--- config.mk ---
export PLATFORM = ihp-sg13g2
export DESIGN_NAME = instr_fetch_unit
export DESIGN_NICKNAME = d
export VERILOG_FILES = /design/src/rtl/instr_fetch_unit.sv
export SDC_FILE = /design/constraint.sdc
export NUM_CORES = 1
export LEC_CHECK = 0
export ABC_AREA = 1
export BUFFER_PORTS_ARGS = -buffer_cell sg13g2_buf_2
export CAP_MARGIN = 20
export CORE_MARGIN = 22
export CORE_UTILIZATION = 49
export CTS_CLUSTER_DIAMETER = 100
export CTS_CLUSTER_SIZE = 6
export DETAILED_ROUTE_END_ITERATION = 16
export PLACE_DENSITY = 0.88
export REMOVE_ABC_BUFFERS = 1
export SETUP_SLACK_MARGIN = 0.2
export SYNTH_ARGS = -nofsm -noshare
export SYNTH_HDL_FRONTEND = slang
export SYNTH_SLANG_ARGS = --single-unit
--- constraint.sdc ---
create_clock -name CLK -period 8.3 [get_ports CLK]
set_clock_uncertainty 0.1 [all_clocks]
set_input_delay 2.49 -clock CLK [delete_from_list [all_inputs] [get_ports CLK]]
set_output_delay 2.49 -clock CLK [all_outputs]
set_load 0.05 [all_outputs]
--- src/rtl/instr_fetch_unit.sv ---
// Instruction fetch stage: holds the PC, runs the instruction-memory
// request/valid handshake, latches the fetched word and splits it into decode
// fields. It also selects the next PC from the downstream PCS/BS controls.
// Optional feature macro: MISALIGN_TRAP_EN. When it is defined, a next PC with
// bit1 set raises a sticky TRAP and parks the unit in HALT. When it is not
// defined, the low two bits of the next PC are cleared and execution continues.
module instr_fetch_unit #(
    parameter logic [31:0] RESET_PC = 32'h0000_0000,
    parameter int unsigned XLEN     = 32
) (
    input  logic            CLK,
    input  logic            RST,
    output logic            IMEM_REQ,
    output logic [XLEN-1:0] IMEM_ADDR,
    input  logic            IMEM_VALID,
    input  logic [XLEN-1:0] IMEM_RDATA,
    input  logic            STALL,
    input  logic [1:0]      PCS,
    input  logic            BS,
    input  logic            ZERO,
    input  logic            NEG,
    input  logic [XLEN-1:0] BR_TARGET,
    input  logic [XLEN-1:0] JMP_TARGET,
    output logic [XLEN-1:0] INSTR,
    output logic [6:0]      OP_CODE,
    output logic [2:0]      FUNCT_3,
    output logic [6:0]      FUNCT_7,
    output logic [4:0]      RD,
    output logic [4:0]      RS1,
    output logic [4:0]      RS2,
    output logic            INSTR_VALID,
    output logic [XLEN-1:0] PC,
    output logic [XLEN-1:0] PC_PLUS4,
    output logic            TRAP
);

    localparam logic [XLEN-1:0] NOP       = XLEN'(32'h0000_0013);
    localparam logic [XLEN-1:0] FOUR      = XLEN'(4);
    localparam logic [XLEN-1:0] MASK_BIT0 = ~XLEN'(1);
    localparam logic [XLEN-1:0] MASK_LOW2 = ~XLEN'(3);

    typedef enum logic [1:0] {
        StBoot,
        StFetch,
`ifdef MISALIGN_TRAP_EN
        StExec,
        StHalt
`else
        StExec
`endif
    } state_e;

    state_e          state_q;
    logic [XLEN-1:0] pc_q;
    logic [XLEN-1:0] instr_q;
    logic            imem_req_q;
    logic            instr_valid_q;
    logic            trap_q;

    logic [XLEN-1:0] pc_plus4;
    logic            taken;
    logic [XLEN-1:0] next_pc;
    logic [XLEN-1:0] next_pc_al;

    // Next-PC selection; jump target has bit0 cleared before anything else.
    always_comb begin
        pc_plus4 = pc_q + FOUR;
        taken    = BS ? !ZERO : !NEG;
        next_pc  = pc_plus4;
        unique case (PCS)
            2'b00:   next_pc = taken ? BR_TARGET : pc_plus4;
            2'b01:   next_pc = JMP_TARGET & MASK_BIT0;
            2'b10:   next_pc = pc_plus4;
            default: next_pc = pc_q;
        endcase
        next_pc_al = next_pc & MASK_LOW2;
    end

    // Fetch FSM with registered request/valid/trap outputs.
    always_ff @(posedge CLK) begin
        if (RST) begin
            state_q       <= StBoot;
            pc_q          <= RESET_PC[XLEN-1:0];
            instr_q       <= NOP;
            imem_req_q    <= 1'b0;
            instr_valid_q <= 1'b0;
            trap_q        <= 1'b0;
        end else begin
            case (state_q)
                StBoot: begin
                    state_q    <= StFetch;
                    imem_req_q <= 1'b1;
                end
                StFetch: begin
                    if (IMEM_VALID) begin
                        instr_q       <= IMEM_RDATA;
                        state_q       <= StExec;
                        imem_req_q    <= 1'b0;
                        instr_valid_q <= 1'b1;
                    end
                end
                StExec: begin
                    if (!STALL) begin
`ifdef MISALIGN_TRAP_EN
                        if (next_pc[1]) begin
                            // PC stays on the offending instruction.
                            trap_q        <= 1'b1;
                            state_q       <= StHalt;
                            instr_valid_q <= 1'b0;
                            imem_req_q    <= 1'b0;
                        end else begin
                            pc_q          <= next_pc_al;
                            state_q       <= StFetch;
                            instr_valid_q <= 1'b0;
                            imem_req_q    <= 1'b1;
                        end
`else
                        pc_q          <= next_pc_al;
                        state_q       <= StFetch;
                        instr_valid_q <= 1'b0;
                        imem_req_q    <= 1'b1;
`endif
                    end
                end
`ifdef MISALIGN_TRAP_EN
                StHalt: begin
                    imem_req_q    <= 1'b0;
                    instr_valid_q <= 1'b0;
                end
`endif
                default: begin
                    state_q       <= StBoot;
                    imem_req_q    <= 1'b0;
                    instr_valid_q <= 1'b0;
                end
            endcase
        end
    end

    // Decode fields are plain slices of the latched word.
    always_comb begin
        INSTR       = instr_q;
        OP_CODE     = instr_q[6:0];
        RD          = instr_q[11:7];
        FUNCT_3     = instr_q[14:12];
        RS1         = instr_q[19:15];
        RS2         = instr_q[24:20];
        FUNCT_7     = instr_q[31:25];
        PC          = pc_q;
        PC_PLUS4    = pc_plus4;
        IMEM_ADDR   = pc_q;
        IMEM_REQ    = imem_req_q;
        INSTR_VALID = instr_valid_q;
`ifdef MISALIGN_TRAP_EN
        TRAP        = trap_q;
`else
        TRAP        = 1'b0;
`endif
    end

`ifndef MISALIGN_TRAP_EN
    // trap_q is only observable with the trap feature.
    logic unused_trap;
    assign unused_trap = trap_q;
`endif

endmodule

==> results of run 1 <==
==> final timing paths <==
kind                                                start                    endpoint  slack (ns)  depth (start not counted)
worst max-delay path            IMEM_ADDR[2]$_SDFFE_PP0P_                PC_PLUS4[30]        2.57                         12
worst min-delay path               INSTR[25]$_SDFFE_PP0P_      INSTR[25]$_SDFFE_PP0P_        0.20                          2
worst max register to register  IMEM_ADDR[2]$_SDFFE_PP0P_  IMEM_ADDR[30]$_SDFFE_PP0P_        5.31                         13
worst min register to register     INSTR[25]$_SDFFE_PP0P_      INSTR[25]$_SDFFE_PP0P_        0.20                          2
==> logic make-up (layout without fill, tap and decap cells) <==
logic type                Yosys count  count (layout)  synth area share, %
buffers and inverters             177             406                 16.0
and+or+nand+nor                    88              88                 10.4
xor gates and xnor gates           19              19                 3.86
DFF                                65              65                 44.5
AOI/OAI and AO/OA                 166             166                 24.7
other                               2              72                0.203
muxes                               1               1                0.254
==> area by class of cell <==
type,instances,share of cell area (%)
Sequential cell,65,31.8
Multi-Input combinational cell,274,28.0
Timing Repair Buffer,297,26.1
Tie cell,72,5.21
Inverter,77,4.18
Clock buffer,17,3.91
Clock inverter,15,0.814
==> routing by layer <==
metal / up-vias / part of all wire (%)
Metal1: 2251 / -
Metal2: 2077 / 52
Metal3: 199 / 43
Metal4: 0 / 5.6
Metal5: - / 0
==> flip-flops by register name, summed over array words and instances (netlist names) <==
name and flops:
state_q 1, INSTR 32, IMEM_REQ 1, IMEM_ADDR 30, INSTR_VALID 1
==> critical path: cells and delay by family, from the launching register on <==
kind                   cells  cell delay, ns
buffers and inverters      1            0.15
DFF                        1            0.25
and+or+nand+nor           11            2.42
==> cells in the mapped netlist, drive strengths merged <==
| master | instances | area, um^2 |
|---|---|---|
| a21oi | 69 | 631 |
| and2 | 3 | 27.2 |
| a21o | 3 | 38.1 |
| nor3 | 7 | 92.5 |
| nand2 | 38 | 287 |
| mux2 | 1 | 18.1 |
| nor2 | 18 | 131 |
| o21ai | 46 | 417 |
| tielo | 1 | 7.26 |
| xor2 | 2 | 29.0 |
| a22oi | 4 | 43.4 |
| dfrbpq | 65 | 3180 |
| buf | 100 | 726 |
| nand3 | 10 | 90.7 |
| inv | 77 | 419 |
| a221oi | 44 | 639 |
| nand2b | 5 | 45.4 |
| tiehi | 1 | 7.26 |
| nor2b | 2 | 18.1 |
| nand4 | 5 | 54.4 |
| xnor2 | 17 | 247 |
==> power by group through the flow <==
| stage | Combinational (mW) | Clock, mW | Sequential [mW] |
|---|---|---|---|
| after floorplan | 0.0355 | 0 | 0.499 |
| after global placement | 0.135 | 0 | 0.452 |
| after detailed placement | 0.138 | 0 | 0.453 |
| after CTS | 0.139 | 0.253 | 0.449 |
| after global routing | 0.149 | 0.264 | 0.451 |
| final | 0.140 | 0.249 | 0.449 |
==> metrics by stage <==
stage / worst slack (ns) / total power, mW / utilization (%) / cell area (um^2) / cells
after global placement: 3.08 / 0.587 / 67.7 / 9550 / 785
after detailed placement: 2.93 / 0.591 / 67.7 / 9550 / 785
final: 2.57 / 0.838 / 71.0 / 10000 / 817
after global routing: 2.20 / 0.863 / 71.0 / 10000 / 817
after floorplan: 3.13 / 0.535 / - / 6930 / 488
after CTS: 2.58 / 0.841 / 71.0 / 10000 / 817
==> summary.md, run 1 <==
| Metric | Value |
|---|---|
| Status | finished with violations |
| Failing checks | max-fanout violations |
| Share of cells above drive strength 1 | 34.4% |
| CTS Sinks | 65 |
| Number of global-route vias before repair | 4,417 |
| Syn-to-layout area delta | 40.2% |
| Routed wire length | 23,200 um |
| GRT Metal3 Usage | 16.1% |
| Max H-tree Level | 4 |
| N_taps | 0 |
| Nature of the critical path endpoint | primary output |
| Unrepaired setup endpoints after global routing | false |
| Setup_tns | 0 ns |
| Die area | 0.0272 mm^2 |
| Clock power share | between 20 and 30% |
| Crit path DAT | 3.14 ns |
| Largest net degree at the start of global routing | 17 |
| Grt Metal4 use | less than 1% |
| Syn. warnings | 1 |
| Reg power frac | 53.6% |
| Mean Syn Cell Area | between 10 and 15 um^2 |
| Starting Density | 50.7% |
| Power share of the combinational group | 16.7% |
| Pins over their fanout limit | 1 |
| LEAKAGE | about 320 nW |
| Tcrit/Tclk final | 69.1% |
| Worst Setup Start Kind | flop |
| Crit path cell chain | nand3_1 -> nor3_2 -> nand4_1 -> nor3_2 -> nand4_1 -> nor3_2 -> nand4_1 -> nor3_2 -> nand3_1 -> nand2_2 -> nand2_2 -> buf_2 |
| Number of I/O pins | 268 |
| Gr ovfl total | 0 |
| Slew Viols, Final | 0 |
| WL per Instance | 28.3 um |
| Metal4 wire length | between 1000 and 1500 um |
| DR pass1 iterations | 4 |
| Worst vdd ir | 2.00 mV |
| Die W | 165 um |
| Gr usage total | between 10% and 20% |
| DR WL Metal3 | 9850 um |
| Commonest non-fill, non-tap cell in the layout | buf_2 |
| DRT Metal2 WL | 12,000 um |
| Clk buf depth | 2 |
| Slew of the pin with the lowest slew margin | 0.517 ns |
| TritonCTS Buffers | 17 |
| Synth unique cells | 24 |
| Final Hold Fails | 0 |
| Reg area | 0.00318 mm^2 |
| Antenna-violating nets left | 0 |
| Final setup fails | 0 |
| Fmax | 174 MHz |
| NumNets Final | 909 |
| Rel. slew slack | 79.4% |
| Crit path largest cell delay | 0.34 ns |
| CTS clk-pin slew, worst paths | about 0.030 ns |
| Slowest CP cell | nor3_2 |
| Rows | 31 |
| Cts hold-fix bufs | 0 |
| Vias/cell | approximately 5.5 |
| MaxCap Viol Count | 0 |
| DR DRC count | 0 |
| Clock Latency Late Sink | 0.33 ns |
| CP Class | flop to primary output |
| Number of gates resized after CTS | 0 |
| Number of diodes | 0 |
| P_sw | 0.207 mW |
| DIE HEIGHT | about 160 um |
| Grt Metal2 use | 29.2% |
| Global-route wire length before repair | ~33,000 um |
| CTS tree | done |
| Net Sw Frac | 24.7% |
| # Post-CTS Setup Buffers | 0 |
| Area of the multi-input gates | 0.00281 mm^2 |
| GRT busiest layer | Metal2 |
| Crit-path most repeated cell | nor3_2 |
| 1st-iter DRT viols | 352 |
| RePlAce Congestion | 0.613 |
| Final HPWL from detailed placement | 19,000 um |
| Int Pwr | ~0.63 mW |
| Hold slack | 0.204 ns |
| Antenna violations before repair | 0 |
| Root Buffer Master | buf_4 |
| PD cells | roughly 84 mW/mm^2 |
| Register bit total from synthesis | 65 |
| Vias after detailed routing | ~4,500 |
| Port bufs | 256 |
| Worst min path class | flop to flop |
| Fill count | 705 |
| Mapped Area | 0.00715 mm^2 |
| Seq/Total Area, Yosys | between 40% and 50% |
| CP required | 5.71 ns |
| Core Footprint | between 0.01 and 0.015 mm^2 |
| Cells after Synth | slightly above 500 |
| Tmin final | about 5.7 ns |
| Max FO, Critical Path | 8 |
| Commonest cells after routing, fill and taps aside | buf_2, inv_1, a21oi_1 |
Power figures use the tool's default switching activity.
==> run 2, diff against run 1 <==
ABC_AREA = 0   (was 1)
CORE_UTILIZATION = 48   (was 49)
PLACE_DENSITY = 0.83   (was 0.88)
clock period = 5.8 ns   (was 8.3 ns; I/O delays follow)
==> summary.md, run 2 <==
| Metric | Value |
|---|---|
| Status | finished with violations |
| Failing checks | max-fanout violations |
| Final instance area | 0.0109 mm^2 (+8.5%) |
| Clock power share | 30.8% (+1.1 points) |
| Final Core Density | 64.9% (-6.2 points) |
| # Post-CTS Setup Buffers | 0 (unchanged) |
| Dominant register cell in the synthesized netlist | dfrbpq_1 |
| CTS Sinks | 65 (unchanged) |
| CP Class | flop to primary output |
| DR DRC count | 0 (unchanged) |
| Metal4 wire length | 1570 um (+21%) |
| CP required | 3.96 ns (-1.75 ns) |
| Clk buf depth | 2 (unchanged) |
| DIE HEIGHT | 175 um (+6.2%) |
| Int Pwr | 0.894 mW (+42%) |
| Setup_tns | 0 ns (unchanged) |
| Antenna violations before repair | 0 (unchanged) |
| Number of diodes | 0 (unchanged) |
| WL per Instance | 28.8 um (+1.8%) |
| Slew of the pin with the lowest slew margin | 0.481 ns (-0.0353 ns) |
| MaxCap Viol Count | 0 (unchanged) |
| Hold depth | 2 (unchanged) |
| LEAKAGE | 434 nW (+36%) |
| Global-route wire length before repair | 37,400 um (+14%) |
| Routed wire length | 25,600 um (+10%) |
| P_sw | 0.278 mW (+34%) |
| Largest net degree at the start of global routing | 17 (unchanged) |
| Net Sw Frac | 23.7% (-0.97 points) |
| Mapped Area | 0.00825 mm^2 (+15%) |
| Mean Syn Cell Area | 13.6 um^2 (-1.5%) |
| Syn. warnings | 1 (unchanged) |
| Post-Place Worst Slack | 2.02 ns (-0.914 ns) |
| Max FO, Critical Path | 7 (-1) |
| Die W | 175 um (+6.2%) |
| Share of cells above drive strength 1 | 31.2% (-3.2 points) |
| Register bit total from synthesis | 65 (unchanged) |
| Number of global-route vias before repair | 5,077 (+15%) |
| Post-Place Cell Area | 0.0104 mm^2 (+8.9%) |
| Most common cell in the netlist | buf_1 |
| Top cell type's share of synthesized area | 38.6% (-5.9 points) |
| Max H-tree Level | 4 (unchanged) |
| Slew Viols, Final | 0 (unchanged) |
| Antenna-violating nets left | 0 (unchanged) |
| TritonCTS Buffers | 17 (unchanged) |
| Pins over their fanout limit | 1 (unchanged) |
| Gr usage total | 10.9% (-0.14 points) |
| Final HPWL from detailed placement | 21,600 um (+14%) |
| Top cells by count, synth | buf_1, nand2_1, dfrbpq_1 |
| Crit path DAT | 2.24 ns (-0.90 ns) |
| Synth area leader | dfrbpq_1 |
| Gr ovfl total | 0 (unchanged) |
| Starting Density | 49.2% (-1.5 points) |
| Tmin final | around 4.1 ns |
| Fmax | roughly 250 MHz |
| Core Footprint | 0.0168 mm^2 (+19%) |
| Cells after Synth | 607 (+17%) |
| Worst min path class | flop to flop |
| PD cells | 108 mW/mm^2 (+29%) |
| Syn-to-layout area delta | 31.9% |
| Nature of the critical path endpoint | primary output |
| Unrepaired setup endpoints after global routing | false |
| Commonest non-fill, non-tap cell in the layout | buf_2 |
| CTS clk-pin slew, worst paths | 0.03 ns (about the same) |
| Commonest cells after routing, fill and taps aside | buf_2, nand2_1, dfrbpq_1, tiehi, buf_1 |
| Vias/cell | 5.84 (+5.5%) |
| Fill count | 875 (+24%) |
| Worst vdd ir | 3.81 mV (+90%) |
| DRT Metal2 WL | 11,700 um (-2.4%) |
| Cts hold-fix bufs | 0 (unchanged) |
| RePlAce Congestion | 0.641 (+4.6%) |
| DR WL Metal3 | 12,300 um (+25%) |
| Clock Latency Late Sink | 0.33 ns (about the same) |
| Seq/Total Area, Yosys | 38.6% (-5.9 points) |
| Rows | 34 (+9.7%) |
| N_taps | 0 (unchanged) |
| Tcrit/Tclk final | 70.3% |
| Final Hold Fails | 0 (unchanged) |
| Path depth of the worst reg2reg path | 6 (-7) |
| Synth unique cells | 32 (+33%) |
| Number of gates resized after CTS | 0 (unchanged) |
| Rel. slew slack | 80.8% (+1.4 points) |
| Reg power frac | 54.2% (+0.6 points) |
| Synth area leaders | dfrbpq_1, buf_1, nand2_1, a221oi_1, a21oi_1 |
| CTS tree | done |
| Die area | 0.0307 mm^2 (+13%) |
| Post-layout worst setup margin | 1.72 ns (-0.845 ns) |
| NumNets Final | 979 (+7.7%) |
| 1st-iter DRT viols | 445 (+26%) |
| Vias after detailed routing | 5,183 (+14%) |
| Number of I/O pins | 268 (unchanged) |
| DR pass1 iterations | 5 (+1) |
| Root Buffer Master | buf_4 |
| Worst Setup Start Kind | flop |
| Max reg flops | 32 (unchanged) |
| Port bufs | 256 (unchanged) |
| Final setup fails | 0 (unchanged) |
| Power share of the combinational group | 15.0% (-1.7 points) |
## run 2: cell types whose count changed in the layout (fill, tap and decap cells not counted), moves of 14 or more
cell     change
inv_1       -51
nand2_1     +61
nor3_1      +14
a21o_1      +14
o21ai_1     -15
a21oi_1     -23
## run 2: power groups by stage
stage	logic [mW]	clock network, mW	registers, mW
3_5_place_dp	0.174	0	0.641
3_3_place_gp	0.171	0	0.640
6_report	0.176	0.361	0.635
2_1_floorplan	0.0505	0	0.689
5_1_grt	0.187	0.390	0.636
4_1_cts	0.175	0.366	0.635
## run 2: final timing paths
kind	startpoint	to	slack [ns]
max	IMEM_ADDR[4]$_SDFFE_PP0P_	PC_PLUS4[27]	1.72
min	INSTR[30]$_SDFFE_PP0P_	INSTR[30]$_SDFFE_PP0P_	0.21
max reg2reg	IMEM_ADDR[4]$_SDFFE_PP0P_	IMEM_ADDR[27]$_SDFFE_PP0P_	3.75
min reg2reg	INSTR[30]$_SDFFE_PP0P_	INSTR[30]$_SDFFE_PP0P_	0.21
## run 2: area by class of cell
type,count,area (um^2),share of cell area [%]
flip-flops and latches,65,3180,29.3
clock inverters,15,81.6,0.750
tie cells,72,523,4.80
clock buffers,17,392,3.60
repair buffers,304,2670,24.5
multi-input cells,388,3890,35.7
inverters,26,142,1.30
## run 2: cell families (layout without fill, tap and decap cells)
family | Yosys count | count (layout) | synth area share [%]
DFF | 65 | 65 | 38.6
AOI/OAI and AO/OA | 138 | 138 | 18.5
muxes | 1 | 1 | 0.220
and+or+nand+nor | 221 | 221 | 23.5
other | 2 | 72 | 0.176
buffers and inverters | 152 | 362 | 14.1
xor gates and xnor gates | 28 | 28 | 4.93
## run 2: critical path, cell delays in order (launching register included)
cell      delay (ns)
dfrbpq_1        0.26
nand4_1         0.45
nor3_2          0.30
buf_1           0.19
and2_1          0.18
nand4_1         0.23
xnor2_1         0.14
buf_2           0.15
## run 2: metrics by stage
step                      cells  power (mW)  hold slack (ns)
after floorplan             551       0.739            0.229
after global routing        887        1.21            0.227
after global placement      855       0.811            0.196
after detailed placement    855       0.815            0.206
final                       887        1.17            0.209
after CTS                   887        1.18            0.216
## run 2: layer usage
metal	part of all wire [%]	track usage (%)
Metal2	46	25.4
Metal3	48	18.4
Metal4	6.1	0.741
Metal5	0.086	0
==> run 3, diff against run 2 <==
CORE_UTILIZATION = 43   (was 48)
PLACE_DENSITY = 0.78   (was 0.83)
clock period = 3.3 ns   (was 5.8 ns; I/O delays follow)
==> summary.md, run 3 (synthesis results as in run 2) <==
| Metric | Value |
|---|---|
| Max H-tree Level | 4 (unchanged) |
| TritonCTS Buffers | 17 (unchanged) |
| CTS tree | done |
| Share of cells above drive strength 1 | 31.5% (+0.27 points) |
| Worst vdd ir | 2.26 mV (-41%) |
| Critical path origin | IMEM_ADDR[3]$_SDFFE_PP0P_ |
| Tot Pwr | 2.05 mW (+75%) |
| Rows | 36 (+5.9%) |
| GRT Metal3 Usage | 17.7% (-0.67 points) |
| Commonest non-fill, non-tap cell in the layout | buf_2 |
| Number of diodes | 0 (unchanged) |
| FF-to-FF End | IMEM_ADDR[27]$_SDFFE_PP0P_ |
| Tmin final | 2.94 ns |
| Worst setup path end | PC_PLUS4[24] |
| DR DRC count | 0 (unchanged) |
| Int Pwr | 1.57 mW (+76%) |
| Core Footprint | 0.0188 mm^2 (+12%) |
| Largest net degree at the start of global routing | 17 (unchanged) |
| WL per Instance | 27.7 um (-4.1%) |
| Rel. slew slack | 83.6% (+2.8 points) |
| Clk buf depth | 2 (unchanged) |
| Vias/cell | 5.48 (-6.3%) |
| Final setup fails | 0 (unchanged) |
| Nature of the critical path endpoint | primary output |
| Root Buffer Master | buf_4 |
| Reg power frac | 54.5% (+0.3 points) |
| Die W | 183 um (+4.2%) |
| Gr usage total | 9.77% (-1.2 points) |
| Final HPWL from detailed placement | 20,800 um (-3.7%) |
| RePlAce Congestion | 0.647 (+0.95%) |
| Worst Setup Start Kind | flop |
| Final instance area | 0.0109 mm^2 (+0.53%) |
| Grt Metal2 use | 21.7% (-3.7 points) |
| DR pass1 iterations | 4 (-1) |
| CP Class | flop to primary output |
| Unrepaired setup endpoints after global routing | false |
| Fmax | 340 MHz |
| FF-to-FF setup slack | 1.55 ns (-2.20 ns) |
| Reg2reg start | IMEM_ADDR[3]$_SDFFE_PP0P_ |
| Antenna-violating nets left | 0 (unchanged) |
| Antenna violations before repair | 0 (unchanged) |
| Vias after detailed routing | 4,884 (-5.8%) |
| Number of global-route vias before repair | 5,001 (-1.5%) |
| Worst min path class | flop to flop |
| Cell total after placement | 859 (+0.47%) |
| Setup_tns | 0 ns (unchanged) |
| Grt Metal4 use | 0% (-0.74 points) |
| Max reg flops | 32 (unchanged) |
| CP required | 2.21 ns (-1.75 ns) |
| Path depth of the worst reg2reg path | 7 (+1) |
| Cts hold-fix bufs | 0 (unchanged) |
| Max FO, Critical Path | 8 (+1) |
| Starting Density | 43.9% (-5.3 points) |
| Status | finished with violations |
| Hold slack | 0.210 ns (+0.000890 ns) |
| CTS clk-pin slew, worst paths | 0.03 ns (about the same) |
| Post-layout worst setup margin | 0.357 ns (-1.37 ns) |
| Clock Latency Late Sink | 0.33 ns (about the same) |
| CTS Sinks | 65 (unchanged) |
| Post-Place Worst Slack | 0.626 ns (-1.39 ns) |
| Final Hold Fails | 0 (unchanged) |
| Crit path DAT | 1.85 ns (-0.39 ns) |
| Die area | 0.0333 mm^2 (+8.6%) |
| DIE HEIGHT | 183 um (+4.2%) |
| Routed wire length | 24,700 um (-3.6%) |
| LEAKAGE | 538 nW (+24%) |
| Final Core Density | 58.2% (-6.7 points) |
| Port bufs | 256 (unchanged) |
| NumNets Final | 984 (+0.51%) |
| PD cells | 187 mW/mm^2 (+74%) |
| MaxCap Viol Count | 0 (unchanged) |
| Slew Viols, Final | 0 (unchanged) |
| Layout Cells excl Fill | 892 (+0.56%) |
| Number of I/O pins | 268 (unchanged) |
| Failing checks | max-fanout violations |
| Global-route wire length before repair | 36,200 um (-3.4%) |
| GRT busiest layer | Metal2 |
| P_sw | 0.476 mW (+71%) |
| N_taps | 0 (unchanged) |
| Power share of the combinational group | 15.0% (about the same) |
| 1st-iter DRT viols | 246 (-45%) |
| Syn-to-layout area delta | 32.6% |
| Commonest cells after routing, fill and taps aside | buf_2, nand2_1, dfrbpq_1, tiehi, buf_1 |
| Tcrit/Tclk final | about nine tenths |
| Post-Place Cell Area | 0.0104 mm^2 (+0.31%) |
| Slew of the pin with the lowest slew margin | 0.411 ns (-0.0702 ns) |
| Fill count | 1,127 (+29%) |
| Pins over their fanout limit | 1 (unchanged) |
| Net Sw Frac | 23.3% (-0.45 points) |
| Clock power share | 30.5% (-0.3 points) |
| Gr ovfl total | 0 (unchanged) |
-- run 3: worst min path at each step --
stage	start	slack, ns	to	depth (start not counted)
2_1_floorplan	state_q[1]$_SDFFE_PP0P_	0.23	state_q[1]$_SDFFE_PP0P_	2
3_3_place_gp	INSTR[3]$_SDFFE_PP0P_	0.20	INSTR[3]$_SDFFE_PP0P_	2
3_5_place_dp	INSTR[3]$_SDFFE_PP0P_	0.21	INSTR[3]$_SDFFE_PP0P_	2
4_1_cts	INSTR[3]$_SDFFE_PP0P_	0.21	INSTR[3]$_SDFFE_PP0P_	2
5_1_grt	INSTR[27]$_SDFFE_PP0P_	0.23	INSTR[27]$_SDFFE_PP0P_	2
6_report	INSTR[3]$_SDFFE_PP0P_	0.21	INSTR[3]$_SDFFE_PP0P_	2
-- run 3: metal layers --
layer	share of wire [%]	wire [um]	vias to the layer above
Metal5	0	0	-
Metal4	2.6	635	0
Metal3	52	12700	109
Metal2	46	11300	2203
Metal1	-	-	2572
-- run 3: layout make-up --
class	count	area (um^2)	area share (%)
multi-input cells	388	3900	35.7
flip-flops and latches	65	3180	29.1
repair buffers	309	2720	24.8
tie cells	72	523	4.78
clock buffers	17	392	3.58
inverters	26	142	1.29
clock inverters	15	81.6	0.746
-- run 3: timing repair --
action,4_1_cts,5_1_grt
endpoints found under the setup margin,0,3
setup buffers,0,1
resized for setup,0,1
-- run 3: power by group through the flow --
| stage | Clock, mW | Combinational (mW) | Sequential (mW) |
|---|---|---|---|
| 2_1_floorplan | 0 | 0.0888 | 1.21 |
| 3_3_place_gp | 0 | 0.301 | 1.13 |
| 3_5_place_dp | 0 | 0.305 | 1.13 |
| 4_1_cts | 0.638 | 0.305 | 1.12 |
| 5_1_grt | 0.675 | 0.328 | 1.12 |
| 6_report | 0.625 | 0.307 | 1.12 |
-- run 3: worst max-delay path: stages, from the launching register on --
cell,delay [ns]
dfrbpq_1,0.18
buf_1,0.16
and4_1,0.31
nand3_1,0.32
nor4_1,0.27
or2_1,0.13
buf_2,0.15
